`config.mk`:
```
export PLATFORM = ihp-sg13g2
export DESIGN_NAME = alu_seq
export DESIGN_NICKNAME = d
export VERILOG_FILES = /design/src/rtl/alu_seq.sv
export SDC_FILE = /design/constraint.sdc
export NUM_CORES = 1
export LEC_CHECK = 0
export ABC_AREA = 1
export BUFFER_PORTS_ARGS = -buffer_cell sg13g2_buf_2
export CORE_AREA = 25 25 172 175
export DETAILED_ROUTE_END_ITERATION = 7
export DIE_AREA = 0 0 197 200
export HOLD_SLACK_MARGIN = 0.06
export PLACE_DENSITY = 0.65
export SETUP_SLACK_MARGIN = 0.05
export SYNTH_ARGS = -nofsm -noshare
export SYNTH_HDL_FRONTEND = slang
export SYNTH_SLANG_ARGS = --single-unit
```
`constraint.sdc`:
```
create_clock -name clk_i -period 2.2 [get_ports clk_i]
set_clock_uncertainty 0.2 [all_clocks]
set_input_delay 0.22 -clock clk_i [delete_from_list [all_inputs] [get_ports clk_i]]
set_output_delay 0.22 -clock clk_i [all_outputs]
set_load 0.01 [all_outputs]
```
`src/rtl/alu_seq.sv`:
```
// rtl/alu_seq.sv - registered AVR-style ALU with iterative MUL/MULS/MULSU multiplier
// Optional FMUL/FMULS/FMULSU on op codes 12-14 when ALU_SEQ_FMUL_EN is defined.
module alu_seq #(
    parameter int WIDTH    = 8,
    parameter int MUL_STEP = 1
) (
    input  logic             clk_i,
    input  logic             rst_i,
    input  logic             ena_i,
    input  logic             start_i,
    input  logic [3:0]       op_i,
    input  logic [WIDTH-1:0] a_i,
    input  logic [WIDTH-1:0] b_i,
    input  logic             c_i,
    output logic             busy_o,
    output logic             done_o,
    output logic [WIDTH-1:0] s_o,
    output logic [WIDTH-1:0] p_hi_o,
    output logic             c_o,
    output logic             h_o,
    output logic             z_o,
    output logic             v_o,
    output logic             n_o
);
    localparam int N  = WIDTH / MUL_STEP;
    localparam int CW = $clog2(N);

    localparam logic [3:0] OP_ADD   = 4'd0;
    localparam logic [3:0] OP_SUB   = 4'd1;
    localparam logic [3:0] OP_AND   = 4'd2;
    localparam logic [3:0] OP_OR    = 4'd3;
    localparam logic [3:0] OP_XOR   = 4'd4;
    localparam logic [3:0] OP_PASS  = 4'd5;
    localparam logic [3:0] OP_ROR   = 4'd6;
    localparam logic [3:0] OP_SWAP  = 4'd7;
    localparam logic [3:0] OP_MUL   = 4'd8;
    localparam logic [3:0] OP_MULS  = 4'd9;
    localparam logic [3:0] OP_MULSU = 4'd10;
    localparam logic [3:0] OP_ASR   = 4'd11;
`ifdef ALU_SEQ_FMUL_EN
    localparam logic [3:0] OP_FMUL   = 4'd12;
    localparam logic [3:0] OP_FMULS  = 4'd13;
    localparam logic [3:0] OP_FMULSU = 4'd14;
`endif

    typedef enum logic {S_IDLE, S_MUL} state_t;

    state_t             r_state;
    logic [CW-1:0]      r_cnt;
    logic [2*WIDTH-1:0] r_acc;
    logic [2*WIDTH-1:0] r_mcand;
    logic [WIDTH-1:0]   r_mplier;
    logic               r_b_signed;
    logic               r_busy;
    logic               r_done;
    logic [WIDTH-1:0]   r_s;
    logic [WIDTH-1:0]   r_p_hi;
    logic               r_c, r_h, r_z, r_v, r_n;
`ifdef ALU_SEQ_FMUL_EN
    logic               r_fmul;
    logic               w_fmul;
`endif

    logic               w_is_mul, w_a_signed, w_b_signed;
    logic [WIDTH:0]     w_add, w_sub;
    logic [WIDTH-1:0]   w_alu_s;
    logic               w_alu_c, w_alu_h, w_alu_v, w_alu_z, w_alu_n, w_zn_en;
    logic [2*WIDTH-1:0] w_acc_nxt, w_mcand_nxt, w_store;
    logic [WIDTH-1:0]   w_mplier_nxt;

    always_comb begin
        w_is_mul   = 1'b0;
        w_a_signed = 1'b0;
        w_b_signed = 1'b0;
        case (op_i)
            OP_MUL:   w_is_mul = 1'b1;
            OP_MULS:  begin w_is_mul = 1'b1; w_a_signed = 1'b1; w_b_signed = 1'b1; end
            OP_MULSU: begin w_is_mul = 1'b1; w_a_signed = 1'b1; end
`ifdef ALU_SEQ_FMUL_EN
            OP_FMUL:   w_is_mul = 1'b1;
            OP_FMULS:  begin w_is_mul = 1'b1; w_a_signed = 1'b1; w_b_signed = 1'b1; end
            OP_FMULSU: begin w_is_mul = 1'b1; w_a_signed = 1'b1; end
`endif
            default: ;
        endcase
    end

`ifdef ALU_SEQ_FMUL_EN
    assign w_fmul = w_is_mul && (op_i[3:2] == 2'b11);
`endif

    assign w_add = {1'b0, a_i} + {1'b0, b_i} + {{WIDTH{1'b0}}, c_i};
    assign w_sub = {1'b0, a_i} - {1'b0, b_i} - {{WIDTH{1'b0}}, c_i};

    // Carry/borrow into bit 4 recovered as a[4]^b[4]^s[4].
    always_comb begin
        w_alu_s = a_i;
        w_alu_c = 1'b0;
        w_alu_h = 1'b0;
        w_alu_v = 1'b0;
        w_zn_en = 1'b1;
        case (op_i)
            OP_ADD: begin
                w_alu_s = w_add[WIDTH-1:0];
                w_alu_c = w_add[WIDTH];
                w_alu_h = a_i[4] ^ b_i[4] ^ w_add[4];
                w_alu_v = (a_i[WIDTH-1] == b_i[WIDTH-1]) && (w_add[WIDTH-1] != a_i[WIDTH-1]);
            end
            OP_SUB: begin
                w_alu_s = w_sub[WIDTH-1:0];
                w_alu_c = w_sub[WIDTH];
                w_alu_h = a_i[4] ^ b_i[4] ^ w_sub[4];
                w_alu_v = (a_i[WIDTH-1] != b_i[WIDTH-1]) && (w_sub[WIDTH-1] != a_i[WIDTH-1]);
            end
            OP_AND:  w_alu_s = a_i & b_i;
            OP_OR:   w_alu_s = a_i | b_i;
            OP_XOR:  w_alu_s = a_i ^ b_i;
            OP_PASS: w_alu_s = a_i;
            OP_ROR: begin
                w_alu_s = {c_i, a_i[WIDTH-1:1]};
                w_alu_c = a_i[0];
                w_alu_v = c_i ^ a_i[0];
            end
            OP_SWAP: w_alu_s = {a_i[WIDTH/2-1:0], a_i[WIDTH-1:WIDTH/2]};
            OP_ASR: begin
                w_alu_s = {a_i[WIDTH-1], a_i[WIDTH-1:1]};
                w_alu_c = a_i[0];
                w_alu_v = a_i[WIDTH-1] ^ a_i[0];
            end
            default: w_zn_en = 1'b0;
        endcase
        w_alu_n = w_zn_en & w_alu_s[WIDTH-1];
        w_alu_z = w_zn_en & (w_alu_s == '0);
    end

    // Shift-add over B; the final bit of a signed B carries negative weight.
    always_comb begin
        w_acc_nxt    = r_acc;
        w_mcand_nxt  = r_mcand;
        w_mplier_nxt = r_mplier;
        for (int j = 0; j < MUL_STEP; j++) begin
            if (w_mplier_nxt[0]) begin
                if (r_b_signed && (r_cnt == '0) && (j == MUL_STEP - 1))
                    w_acc_nxt = w_acc_nxt - w_mcand_nxt;
                else
                    w_acc_nxt = w_acc_nxt + w_mcand_nxt;
            end
            w_mcand_nxt  = w_mcand_nxt << 1;
            w_mplier_nxt = w_mplier_nxt >> 1;
        end
    end

`ifdef ALU_SEQ_FMUL_EN
    assign w_store = r_fmul ? {w_acc_nxt[2*WIDTH-2:0], 1'b0} : w_acc_nxt;
`else
    assign w_store = w_acc_nxt;
`endif

    always_ff @(posedge clk_i) begin
        if (rst_i) begin
            r_state    <= S_IDLE;
            r_cnt      <= '0;
            r_acc      <= '0;
            r_mcand    <= '0;
            r_mplier   <= '0;
            r_b_signed <= 1'b0;
            r_busy     <= 1'b0;
            r_done     <= 1'b0;
            r_s        <= '0;
            r_p_hi     <= '0;
            r_c        <= 1'b0;
            r_h        <= 1'b0;
            r_z        <= 1'b0;
            r_v        <= 1'b0;
            r_n        <= 1'b0;
`ifdef ALU_SEQ_FMUL_EN
            r_fmul     <= 1'b0;
`endif
        end else if (ena_i) begin
            case (r_state)
                S_IDLE: begin
                    r_done <= 1'b0;
                    if (start_i) begin
                        if (w_is_mul) begin
                            r_state    <= S_MUL;
                            r_busy     <= 1'b1;
                            r_cnt      <= CW'(N - 1);
                            r_acc      <= '0;
                            r_mcand    <= {{WIDTH{w_a_signed & a_i[WIDTH-1]}}, a_i};
                            r_mplier   <= b_i;
                            r_b_signed <= w_b_signed;
`ifdef ALU_SEQ_FMUL_EN
                            r_fmul     <= w_fmul;
`endif
                        end else begin
                            r_done <= 1'b1;
                            r_s    <= w_alu_s;
                            r_p_hi <= '0;
                            r_c    <= w_alu_c;
                            r_h    <= w_alu_h;
                            r_z    <= w_alu_z;
                            r_v    <= w_alu_v;
                            r_n    <= w_alu_n;
                        end
                    end
                end
                S_MUL: begin
                    r_done   <= 1'b0;
                    r_acc    <= w_acc_nxt;
                    r_mcand  <= w_mcand_nxt;
                    r_mplier <= w_mplier_nxt;
                    r_cnt    <= r_cnt - 1'b1;
                    if (r_cnt == '0) begin
                        r_state         <= S_IDLE;
                        r_busy          <= 1'b0;
                        r_done          <= 1'b1;
                        {r_p_hi, r_s}   <= w_store;
                        r_c             <= w_acc_nxt[2*WIDTH-1];
                        r_z             <= (w_store == '0);
                        r_h             <= 1'b0;
                        r_v             <= 1'b0;
                        r_n             <= 1'b0;
                    end
                end
                default: r_state <= S_IDLE;
            endcase
        end
    end

    assign busy_o = r_busy;
    assign done_o = r_done;
    assign s_o    = r_s;
    assign p_hi_o = r_p_hi;
    assign c_o    = r_c;
    assign h_o    = r_h;
    assign z_o    = r_z;
    assign v_o    = r_v;
    assign n_o    = r_n;

endmodule

```
==> summary.md, run 1 <==
| Metric | Value |
|---|---|
| Remaining Overflow, GRT | `0` |
| Initial Util | `44.4%` |
| Status | `finished with violations` |
| Synth cell count leaders | `nand2_1 (134), a21oi_1 (103), inv_1 (92)` |
| Synth-to-Final Area Change | `37.9%` |
| Die Y | `200 um` |
| Nets | `1149` |
| GRT Total Usage | `7.93%` |
| Slew at the pin closest to its max-slew limit | `401 ps` |
| Tmin final | `2630 ps` |
| Die area | `39400 um^2` |
| Crit path max fanout | `3` |
| R2R setup slack | `-430 ps` |
| Row cnt | `39` |
| Via count of the routed design | `6156` |
| Routability Congestion | `0.493` |
| Die Span X | `197 um` |
| Count of different cell masters after synthesis | `31` |
| Synth area leader | `dfrbpq_1` |
| WL Metal3 | `11.0 mm` |
| Clock buffer depth | `2` |
| FILL cells | `1282` |
| Pleak | `0.581 uW` |
| Max-fanout violation count | `1` |
| CTS Root Cell | `buf_8` |
| Hold Crit Class | `in2reg` |
| Detailed-route wire length per cell | `20.9 um` |
| RSZ-0062 raised after global routing | `true` |
| Metal2 wire length | `12.0 mm` |
| Final setup margin | `-432 ps` |
| Top cells by area, synth | `dfrbpq_1 (35%), nand2_1 (10%), a21oi_1 (9.8%)` |
| Worst vdd ir | `5.29 mV` |
| Critical path arrival | `2600 ps` |
| DR pass1 iterations | `5` |
| Flops & latches, synth | `68` |
| Ant diodes | `0` |
| Ports | `48` |
| Total wire length | `23.7 mm` |
| Fin. Hold Viols | `0` |
| Wire length on Metal4 | `701 um` |
| Slew HR | `84.0%` |
| Final slew viol count | `0` |
| Hold slack | `69.3 ps` |
| Mapped Cells | `798` |
| Clock Pin Slew Worst Setup and Hold Paths | `30 ps` |
| Max-cap violations | `0` |
| CP peak stage delay | `180 ps` |
| Fmax | `380 MHz` |
| Worst-Skew Late Latency | `290 ps` |
| Crit end category | `register` |
| Period utilization | `120%` |
| Startpoint Class | `register` |
| FF/Latch Area | `3330 um^2` |
| CP required | `2160 ps` |
| TritonCTS buffer count | `17` |
| Via/cell ratio | `5.43` |
| H-tree levels | `4` |
| Post-detail-place hpwl | `17.8 mm` |
| Share of layout cells above drive strength 1 | `17.5%` |
| Power density cells | `321 nW/um^2` |
| CTS tree | `built` |
| DP Worst Slack | `-290 ps` |
| Vias in the first global route | `6136` |
| Crit Path Class | `reg2reg` |
| Slowest-stage cell, CP | `dfrbpq_1` |
| Initial antenna violation count | `0` |
| Violated checks | `fanout limit, setup timing` |
| DRC Markers | `0` |
| Synth top area share | `34.8%` |
| Cell Area, Synth | `9580 um^2` |
| Input/output buffers | `47` |
| Worst r2r path cells | `28` |
| Top-count cell post-synth | `nand2_1` |
| Initial DRC Count | `435` |
| Seq/Total Area, Yosys | `34.8%` |
| Post-route ant nets | `0` |
| Post-Syn Area per Cell | `12.0 um^2` |
| Final setup viols | `18` |
| Global-route wire length before repair | `36.6 mm` |
| Synth Flop Type | `dfrbpq_1` |
| Worst Hold Path Cells | `5` |
| Area of the multi-input gates | `5690 um^2` |
| Num Clock Sinks | `68` |
| Tap cells | `0` |
| Setup TNS Final | `-4430 ps` |
| Synth Warn # | `1` |
| Pin count of the biggest net entering global routing | `17` |
| Core Region | `21600 um^2` |
==> worst paths after layout <==
path / from / to
setup reg to reg: r_mcand[0] / c_o
hold reg to reg: r_acc[10] / r_acc[10]
setup / recovery: r_mcand[0] / c_o
hold / removal: b_i[4] / r_mplier[4]
==> per-stage QoR <==
stage,instance area [um^2],instances,power (uW),util [%]
global placement,11400,1037,2510,52.7
CTS,12600,1100,4160,58.5
detailed placement,11400,1037,2510,52.7
floorplan,10100,865,2250,-
finish,13200,1134,4240,61.2
global route,13200,1134,4410,61.2
==> final cells by class <==
class                   count  area share (%)
multi-input cells         594            43.1
flip-flops and latches     68            25.3
repair buffers            280            17.4
clock buffers              17            5.67
inverters                  95            4.29
tie cells                  68            3.74
clock inverters            12           0.495
==> layout by cell type (no fill, tap or decap) <==
cell type	instances
nor3_2	1
dlygate4sd3_1	12
nor3_1	8
inv_1	88
nor2b_2	4
a22oi_1	22
nand3b_1	2
a21o_1	5
inv_4	1
or2_1	2
dfrbpq_1	66
nor4_1	2
nor2b_1	14
xnor2_1	32
nand4_1	6
and3_1	1
tiehi	68
inv_8	1
a21oi_2	23
nor2_2	27
o21ai_1	59
buf_16	17
buf_1	207
xor2_1	4
and2_1	5
nand3_1	41
nand2b_2	2
a221oi_1	12
nand2_2	42
buf_8	2
buf_2	59
nand2b_1	18
a21oi_1	82
nand2_1	111
nor2_1	68
dfrbpq_2	2
and2_2	1
inv_2	17
==> registers in the layout, indices dropped and copies added (netlist names), 3 cells and up <==
signal    count
p_hi_o        8
r_acc        16
r_cnt         3
r_mcand      16
r_mplier      8
s_o           8
==> cells by family after synthesis <==
kind of cell | Yosys count | share of synthesized area [%]
buffers and inverters | 135 | 8.75
xor gates and xnor gates | 36 | 5.46
and+or+nand+nor | 355 | 30.3
AOI/OAI and AO/OA | 203 | 20.6
other | 1 | 0.0758
DFF | 68 | 34.8
==> report_power, final <==
part,switching (uW),total (uW),internal (uW)
clock network,478,1580,1100
registers,22.9,1770,1740
logic,506,891,384
==> critical path, delay by kind of cell, from the launching register on <==
kind,cells,cell delay [ps]
and+or+nand+nor,22,1710
DFF,1,180
buffers and inverters,4,170
xor gates and xnor gates,1,100
AOI/OAI and AO/OA,1,100
==> routing by layer <==
layer	global-route usage, %	vias up	part of all wire, %
Metal1	-	3265	-
Metal2	18.7	2749	51
Metal3	13.6	140	46
Metal4	0	2	3.0
Metal5	0	-	0.038
==> what timing repair did <==
item                                    4_1_cts  5_1_grt
hold buffers                                 12        0
setup buffers                                30       43
pin swaps                                    21       53
endpoints found under the hold margin        15        0
endpoints found under the setup margin       18       26
gates resized for setup                      21       84
No activity file was read; power rests on OpenSTA's default activity.
==> run 2, diff against run 1 <==
--- a/config.mk
+++ b/config.mk
@@ -7,11 +7,14 @@
 export LEC_CHECK = 0
 export ABC_AREA = 1
 export BUFFER_PORTS_ARGS = -buffer_cell sg13g2_buf_2
-export CORE_AREA = 25 25 172 175
+export CELL_PAD_IN_SITES_DETAIL_PLACEMENT = 0
+export CELL_PAD_IN_SITES_GLOBAL_PLACEMENT = 1
+export CORE_AREA = 25 25 176 179
+export CTS_BUF_LIST = sg13g2_buf_4
 export DETAILED_ROUTE_END_ITERATION = 7
-export DIE_AREA = 0 0 197 200
+export DIE_AREA = 0 0 201 204
 export HOLD_SLACK_MARGIN = 0.06
-export PLACE_DENSITY = 0.65
+export PLACE_DENSITY_LB_ADDON = 0.1
 export SETUP_SLACK_MARGIN = 0.05
 export SYNTH_ARGS = -nofsm -noshare
 export SYNTH_HDL_FRONTEND = slang
==> run 2 against run 1 <==
The flow still finishes with violations (fanout limit, setup timing). Sequential share of layout area is 1.3 points higher. Critical path depth is 2 lower. First-iteration DRC count is 2.3% higher. Hold slack better by 10 ps. Worst setup slack better by 42 ps. Critical path type unchanged. Largest cell class unchanged.
==> summary.md, run 2 (same netlist as run 1, synthesis figures left out) <==
| Metric | Value |
|---|---|
| R2R setup slack | `-390 ps (+40 ps)` |
| Ant diodes | `0 (unchanged)` |
| CP bufs+invs | `1 (-3)` |
| Final slew viol count | `0 (unchanged)` |
| Die Span X | `201 um (+2.0%)` |
| TritonCTS buffer count | `17 (unchanged)` |
| Worst vdd ir | `4.45 mV (-16%)` |
| Nets | `1135 (-1.2%)` |
| Row cnt | `40 (+2.6%)` |
| Via count of the routed design | `6160 (+0.065%)` |
| Slowest-stage cell, CP | `dfrbpq_2` |
| CTS tree | `built` |
| Post-route ant nets | `0 (unchanged)` |
| Initial Util | `42.2% (-2.2 points)` |
| Min-delay src | `b_i[3]` |
| Pleak | `0.673 uW (+16%)` |
| Post-route non-filler standard cell count | `1120 (-1.2%)` |
| Critical path arrival | `2560 ps (-40 ps)` |
| Top flop regs | `r_acc x16, r_mcand x16` |
| DR pass1 iterations | `4 (-1)` |
| Global-route wire length before repair | `37.7 mm (+3.0%)` |
| DP Worst Slack | `-331 ps (-41.8 ps)` |
| Violated checks | `fanout limit, setup timing` |
| FF-to-FF Start | `r_cnt[1]` |
| Slew at the pin closest to its max-slew limit | `452 ps (+51.2 ps)` |
| Final setup viols | `16 (-2)` |
| Fin. Hold Viols | `0 (unchanged)` |
| Detailed-route wire length per cell | `22.1 um (+5.7%)` |
| Pin count of the biggest net entering global routing | `17 (unchanged)` |
| Fmax | `386 MHz (+1.6%)` |
| Period utilization | `118% (-1.9 points)` |
| Share of layout cells above drive strength 1 | `16.0% (-1.6 points)` |
| Initial DRC Count | `445 (+2.3%)` |
| Initial antenna violation count | `0 (unchanged)` |
| Cell Area, Placed | `11400 um^2 (+0.18%)` |
| Slew HR | `82.0% (-2.0 points)` |
| Clock Pin Slew Worst Setup and Hold Paths | `50 ps (+20 ps)` |
| Total wire length | `24.8 mm (+4.4%)` |
| Worst Hold Path Cells | `5 (unchanged)` |
| Startpoint Class | `register` |
| Tap cells | `0 (unchanged)` |
| Max-cap violations | `0 (unchanged)` |
| Hold Crit Class | `in2reg` |
| GRT Total Usage | `7.98% (+0.051 points)` |
| Worst-Skew Late Latency | `300 ps (about the same)` |
| Ports | `48 (unchanged)` |
| Num Clock Sinks | `68 (unchanged)` |
| Die Y | `204 um (+2.0%)` |
| Post-detail-place hpwl | `19.4 mm (+9.3%)` |
| Status | `finished with violations` |
| Routability Congestion | `0.502 (+1.8%)` |
| Worst r2r path cells | `26 (-7.1%)` |
| Max-fanout violation count | `1 (unchanged)` |
| Input/output buffers | `47 (unchanged)` |
| Final setup margin | `-391 ps (+41.8 ps)` |
| Delay-heaviest family, CP | `simple AND/OR/NAND/NOR gates` |
| CP required | `2170 ps (about the same)` |
| Crit path top cell by count | `nand2_2` |
| Most frequent cells in the layout | `buf_1 (197), nand2_1 (119), inv_1 (92)` |
| Crit path max fanout | `3 (unchanged)` |
| Vias in the first global route | `6020 (-1.9%)` |
| Crit end category | `register` |
| Design Area, Final | `12500 um^2 (-5.0%)` |
| Synth-to-Final Area Change | `31.0%` |
| Commonest non-fill, non-tap cell in the layout | `buf_1` |
| Power density cells | `260 nW/um^2 (-19%)` |
| Via/cell ratio | `5.50 (+1.3%)` |
| R2r endpoint | `z_o` |
| CP peak stage delay | `190 ps (about the same)` |
| Core Region | `22700 um^2 (+5.3%)` |
| Crit Path Class | `reg2reg` |
| Tmin final | `2590 ps (-41.8 ps)` |
| Hold worst-path end | `r_mplier[3]` |
| DRC Markers | `0 (unchanged)` |
| RSZ-0062 raised after global routing | `true` |
| H-tree levels | `4 (unchanged)` |
| Die area | `41000 um^2 (+4.1%)` |
| Dpl cells | `1040 (+0.29%)` |
| Remaining Overflow, GRT | `0 (unchanged)` |
| Clock buffer depth | `2 (unchanged)` |
| CTS Root Cell | `buf_4` |
## run 2: worst reg2reg max path, delay by kind of cell (launching register included)
family	cells	stage delay [ps]
simple gates	21	1550
xor+xnor	2	260
flops	1	190
compound gates	2	130
buf+inv	1	100
## run 2: report_power, final
part           switching, uW  internal [uW]  total (uW)
sequential              22.8           1740        1760
combinational            501            372         872
clock                    328            298         626
## run 2: final cells by class
class	instances	area (um^2)
Fill cell	1406	10200
Multi-Input combinational cell	594	5650
Sequential cell	68	3330
Timing Repair Buffer	266	2190
Inverter	95	562
Tie cell	68	494
Clock buffer	17	247
Clock inverter	12	65.3
## run 2: metrics by stage
stage / power, uW / setup TNS (ps) / hold WS, ps / util, %
after CTS: 3200 / -2860 / 61.0 / 53.1
after floorplan: 2250 / -342 / 79.2 / -
after global placement: 2520 / -2460 / 93.1 / 50.2
after global routing: 3430 / -8250 / 77.2 / 55.2
after detailed placement: 2530 / -3690 / 99.2 / 50.2
final: 3260 / -4200 / 79.4 / 55.2
## run 2: layer usage
layer,routed length (um),global-route usage (%)
Metal3,11500,13.9
Metal5,12,0
Metal4,929,0.0746
Metal2,12300,18.4
## run 2: how the worst max path moves through the flow
stage | from | to | slack, ps | depth (start not counted)
floorplan | r_cnt[1] | z_o | -80 | 29
global placement | a_i[0] | z_o | -250 | 26
detailed placement | b_i[0] | z_o | -330 | 26
CTS | r_cnt[1] | c_o | -280 | 28
global route | r_cnt[1] | z_o | -620 | 26
finish | r_cnt[1] | z_o | -390 | 26
## run 2: timing repair
| action | 4_1_cts | 5_1_grt |
|---|---|---|
| gates cloned | 0 | 0 |
| pin swaps | 18 | 25 |
| endpoints found under the setup margin | 19 | 26 |
| gates resized for setup | 19 | 68 |
| hold buffers | 11 | 1 |
| endpoints found under the hold margin | 10 | 2 |
| setup buffers | 15 | 29 |
==> run 3, diff against run 2 <==
--- a/config.mk
+++ b/config.mk
@@ -13,8 +13,9 @@
 export CTS_BUF_LIST = sg13g2_buf_4
 export DETAILED_ROUTE_END_ITERATION = 7
 export DIE_AREA = 0 0 201 204
+export GPL_ROUTABILITY_DRIVEN = 1
 export HOLD_SLACK_MARGIN = 0.06
-export PLACE_DENSITY_LB_ADDON = 0.1
+export PLACE_DENSITY = 0.79
 export SETUP_SLACK_MARGIN = 0.05
 export SYNTH_ARGS = -nofsm -noshare
 export SYNTH_HDL_FRONTEND = slang
==> run 3 against run 2 <==
The flow still finishes with violations (fanout limit, setup timing). Clock power rose by 1%. Critical path type unchanged. First-iteration DRC count fell by 30%. Final area fell by 0.93%. Clock-buffer cell count unchanged. Combinational power is 2.3% lower. Die area stayed put. Maximum frequency down 2.2%. Register-to-register slack worse by 60 ps. Highest routed layer unchanged. Power fell by 0.41%.
==> summary.md, run 3 (same netlist as run 1, synthesis figures left out) <==
| Metric | Value |
|---|---|
| Core Region | `22700 um^2 (unchanged)` |
| Logic gate share of total power | `26.3% (-0.5 points)` |
| Max-cap violations | `0 (unchanged)` |
| Crit path top cell by count | `nand2_2` |
| Startpoint Class | `register` |
| Num Clock Sinks | `68 (unchanged)` |
| Share of layout cells above drive strength 1 | `14.9% (-1.1 points)` |
| Area of the multi-input gates | `5600 um^2 (-0.74%)` |
| CP required | `2160 ps (about the same)` |
| CP bufs+invs | `2 (+1)` |
| Delay-heaviest family, CP | `simple AND/OR/NAND/NOR gates` |
| Power Total | `3240 uW (-0.41%)` |
| GRT Total Usage | `7.82% (-0.16 points)` |
| Period utilization | `120% (+2.7 points)` |
| Cell Area, Placed | `11400 um^2 (-0.26%)` |
| CTS Root Cell | `buf_4` |
| WL Metal3 | `10.9 mm (-4.8%)` |
| Final slew viol count | `0 (unchanged)` |
| Fmax | `377 MHz (-2.2%)` |
| Slew at the pin closest to its max-slew limit | `448 ps (-4.29 ps)` |
| Most frequent cells in the layout | `buf_1 (196), nand2_1 (116), inv_1 (96)` |
| Critical path arrival | `2610 ps (+50 ps)` |
| Final setup margin | `-450 ps (-59.4 ps)` |
| TritonCTS buffer count | `17 (unchanged)` |
| Tap cells | `0 (unchanged)` |
| Fin. Hold Viols | `0 (unchanged)` |
| Input/output buffers | `47 (unchanged)` |
| Status | `finished with violations` |
| Slowest-stage cell, CP | `dfrbpq_2` |
| Tmin final | `2650 ps (+59.4 ps)` |
| H-tree levels | `4 (unchanged)` |
| Post-detail-place hpwl | `18.8 mm (-3.1%)` |
| Worst vdd ir | `9.67 mV (+120%)` |
| Power density cells | `261 nW/um^2 (+0.52%)` |
| Detailed-route wire length per cell | `21.4 um (-3.0%)` |
| Crit end category | `register` |
| Synth-to-Final Area Change | `29.8%` |
| Psw | `848 uW (-0.42%)` |
| Post-route ant nets | `0 (unchanged)` |
| Hold slack | `74.2 ps (-5.23 ps)` |
| Nets | `1130 (-0.44%)` |
| Pleak | `0.684 uW (+1.6%)` |
| Worst-Skew Late Latency | `300 ps (about the same)` |
| DP Worst Slack | `-309 ps (+22.6 ps)` |
| DRC Markers | `0 (unchanged)` |
| Final setup viols | `18 (+2)` |
| Crit Path Class | `reg2reg` |
| Routability Congestion | `0.511 (+1.9%)` |
| Crit path max fanout | `3 (unchanged)` |
| Initial Util | `42.2% (unchanged)` |
| CTS tree | `built` |
| Switching power share of the total | `26.1% (about the same)` |
| Top flop regs | `r_acc x16, r_mcand x16` |
| Via/cell ratio | `5.46 (-0.76%)` |
| Total wire length | `23.9 mm (-3.4%)` |
| Remaining Overflow, GRT | `0 (unchanged)` |
| RSZ-0062 raised after global routing | `true` |
| Die Span X | `201 um (unchanged)` |
| Clock Pin Slew Worst Setup and Hold Paths | `40 ps (about the same)` |
| Ant diodes | `0 (unchanged)` |
| Clock buffer depth | `2 (unchanged)` |
| Global-route wire length before repair | `37.8 mm (+0.27%)` |
| FF/Latch Area | `3340 um^2 (about the same)` |
| FILL cells | `1386 (-1.4%)` |
| Max-fanout violation count | `1 (unchanged)` |
| Violated checks | `fanout limit, setup timing` |
| Commonest non-fill, non-tap cell in the layout | `buf_1` |
| Pin count of the biggest net entering global routing | `17 (unchanged)` |
| Via count of the routed design | `6086 (-1.2%)` |
| Slew HR | `82.1% (+0.17 points)` |
| Initial DRC Count | `311 (-30%)` |
| DR pass1 iterations | `4 (unchanged)` |
| Hold Crit Class | `in2reg` |
| Sequential Power Share | `54.2% (+0.2 points)` |
| Pint | `2400 uW (-0.41%)` |
| Initial antenna violation count | `0 (unchanged)` |
| Die area | `41000 um^2 (unchanged)` |
| Metal2 wire length | `12.2 mm (-0.84%)` |
| CP peak stage delay | `190 ps (about the same)` |
| Vias in the first global route | `6213 (+3.2%)` |
| Design Area, Final | `12400 um^2 (-0.93%)` |
| Die Y | `204 um (unchanged)` |
| Ports | `48 (unchanged)` |
| Row cnt | `40 (unchanged)` |
| Wire length on Metal4 | `738 um (-21%)` |
| Clock power frac | `19.5% (+0.3 points)` |
| Setup TNS Final | `-4650 ps (-446 ps)` |
run 3: layer usage:
layer   share of wire, %  GRT usage (%)
Metal4               3.1              0
Metal5             0.054              0
Metal2                51           18.4
Metal3                46           13.3
run 3: path summary, 6_finish.rpt:
| check | from | to | slack (ps) | cells past startpoint |
|---|---|---|---|---|
| worst min register to register | r_mcand[12] | r_mcand[13] | 110 | 2 |
| worst max register to register | r_cnt[1] | z_o | -450 | 27 |
| worst min-delay path | b_i[3] | r_mplier[3] | 70 | 5 |
| worst max-delay path | r_cnt[1] | z_o | -450 | 27 |
run 3: cell type report:
cell class / instances / area share [%]
Clock inverter: 12 / 0.526
Timing Repair Buffer: 261 / 17.1
Multi-Input combinational cell: 594 / 45.1
Inverter: 95 / 4.44
Tie cell: 68 / 3.97
Clock buffer: 17 / 1.99
Sequential cell: 68 / 26.9
run 3: stage by stage:
step / util [%] / instances
after floorplan: - / 865
after global placement: 50.1 / 1036
after detailed placement: 50.1 / 1036
after CTS: 52.7 / 1089
after global routing: 54.7 / 1115
final: 54.7 / 1115
run 3: worst min-delay path, stage by stage:
cell,delay (ps)
buf_2,80
inv_1,70
nor2_1,50
a21oi_1,50
a21oi_1,60
run 3: power by group through the flow:
| stage | clock (uW) | sequential, uW | combinational [uW] |
|---|---|---|---|
| finish | 634 | 1760 | 852 |
| global route | 703 | 1760 | 947 |
| CTS | 652 | 1760 | 774 |
| detailed placement | 0 | 1780 | 742 |
| global placement | 0 | 1780 | 727 |
| floorplan | 0 | 1780 | 470 |
run 3: what timing repair did:
item                                    in CTS  in global routing
hold buffers                                 9                  0
cloned                                       0                  0
endpoints found under the setup margin      18                 25
setup buffers                               16                 35
gates resized for setup                     10                 63
hold endpoints to repair                    10                  0
pin swaps                                   16                 32
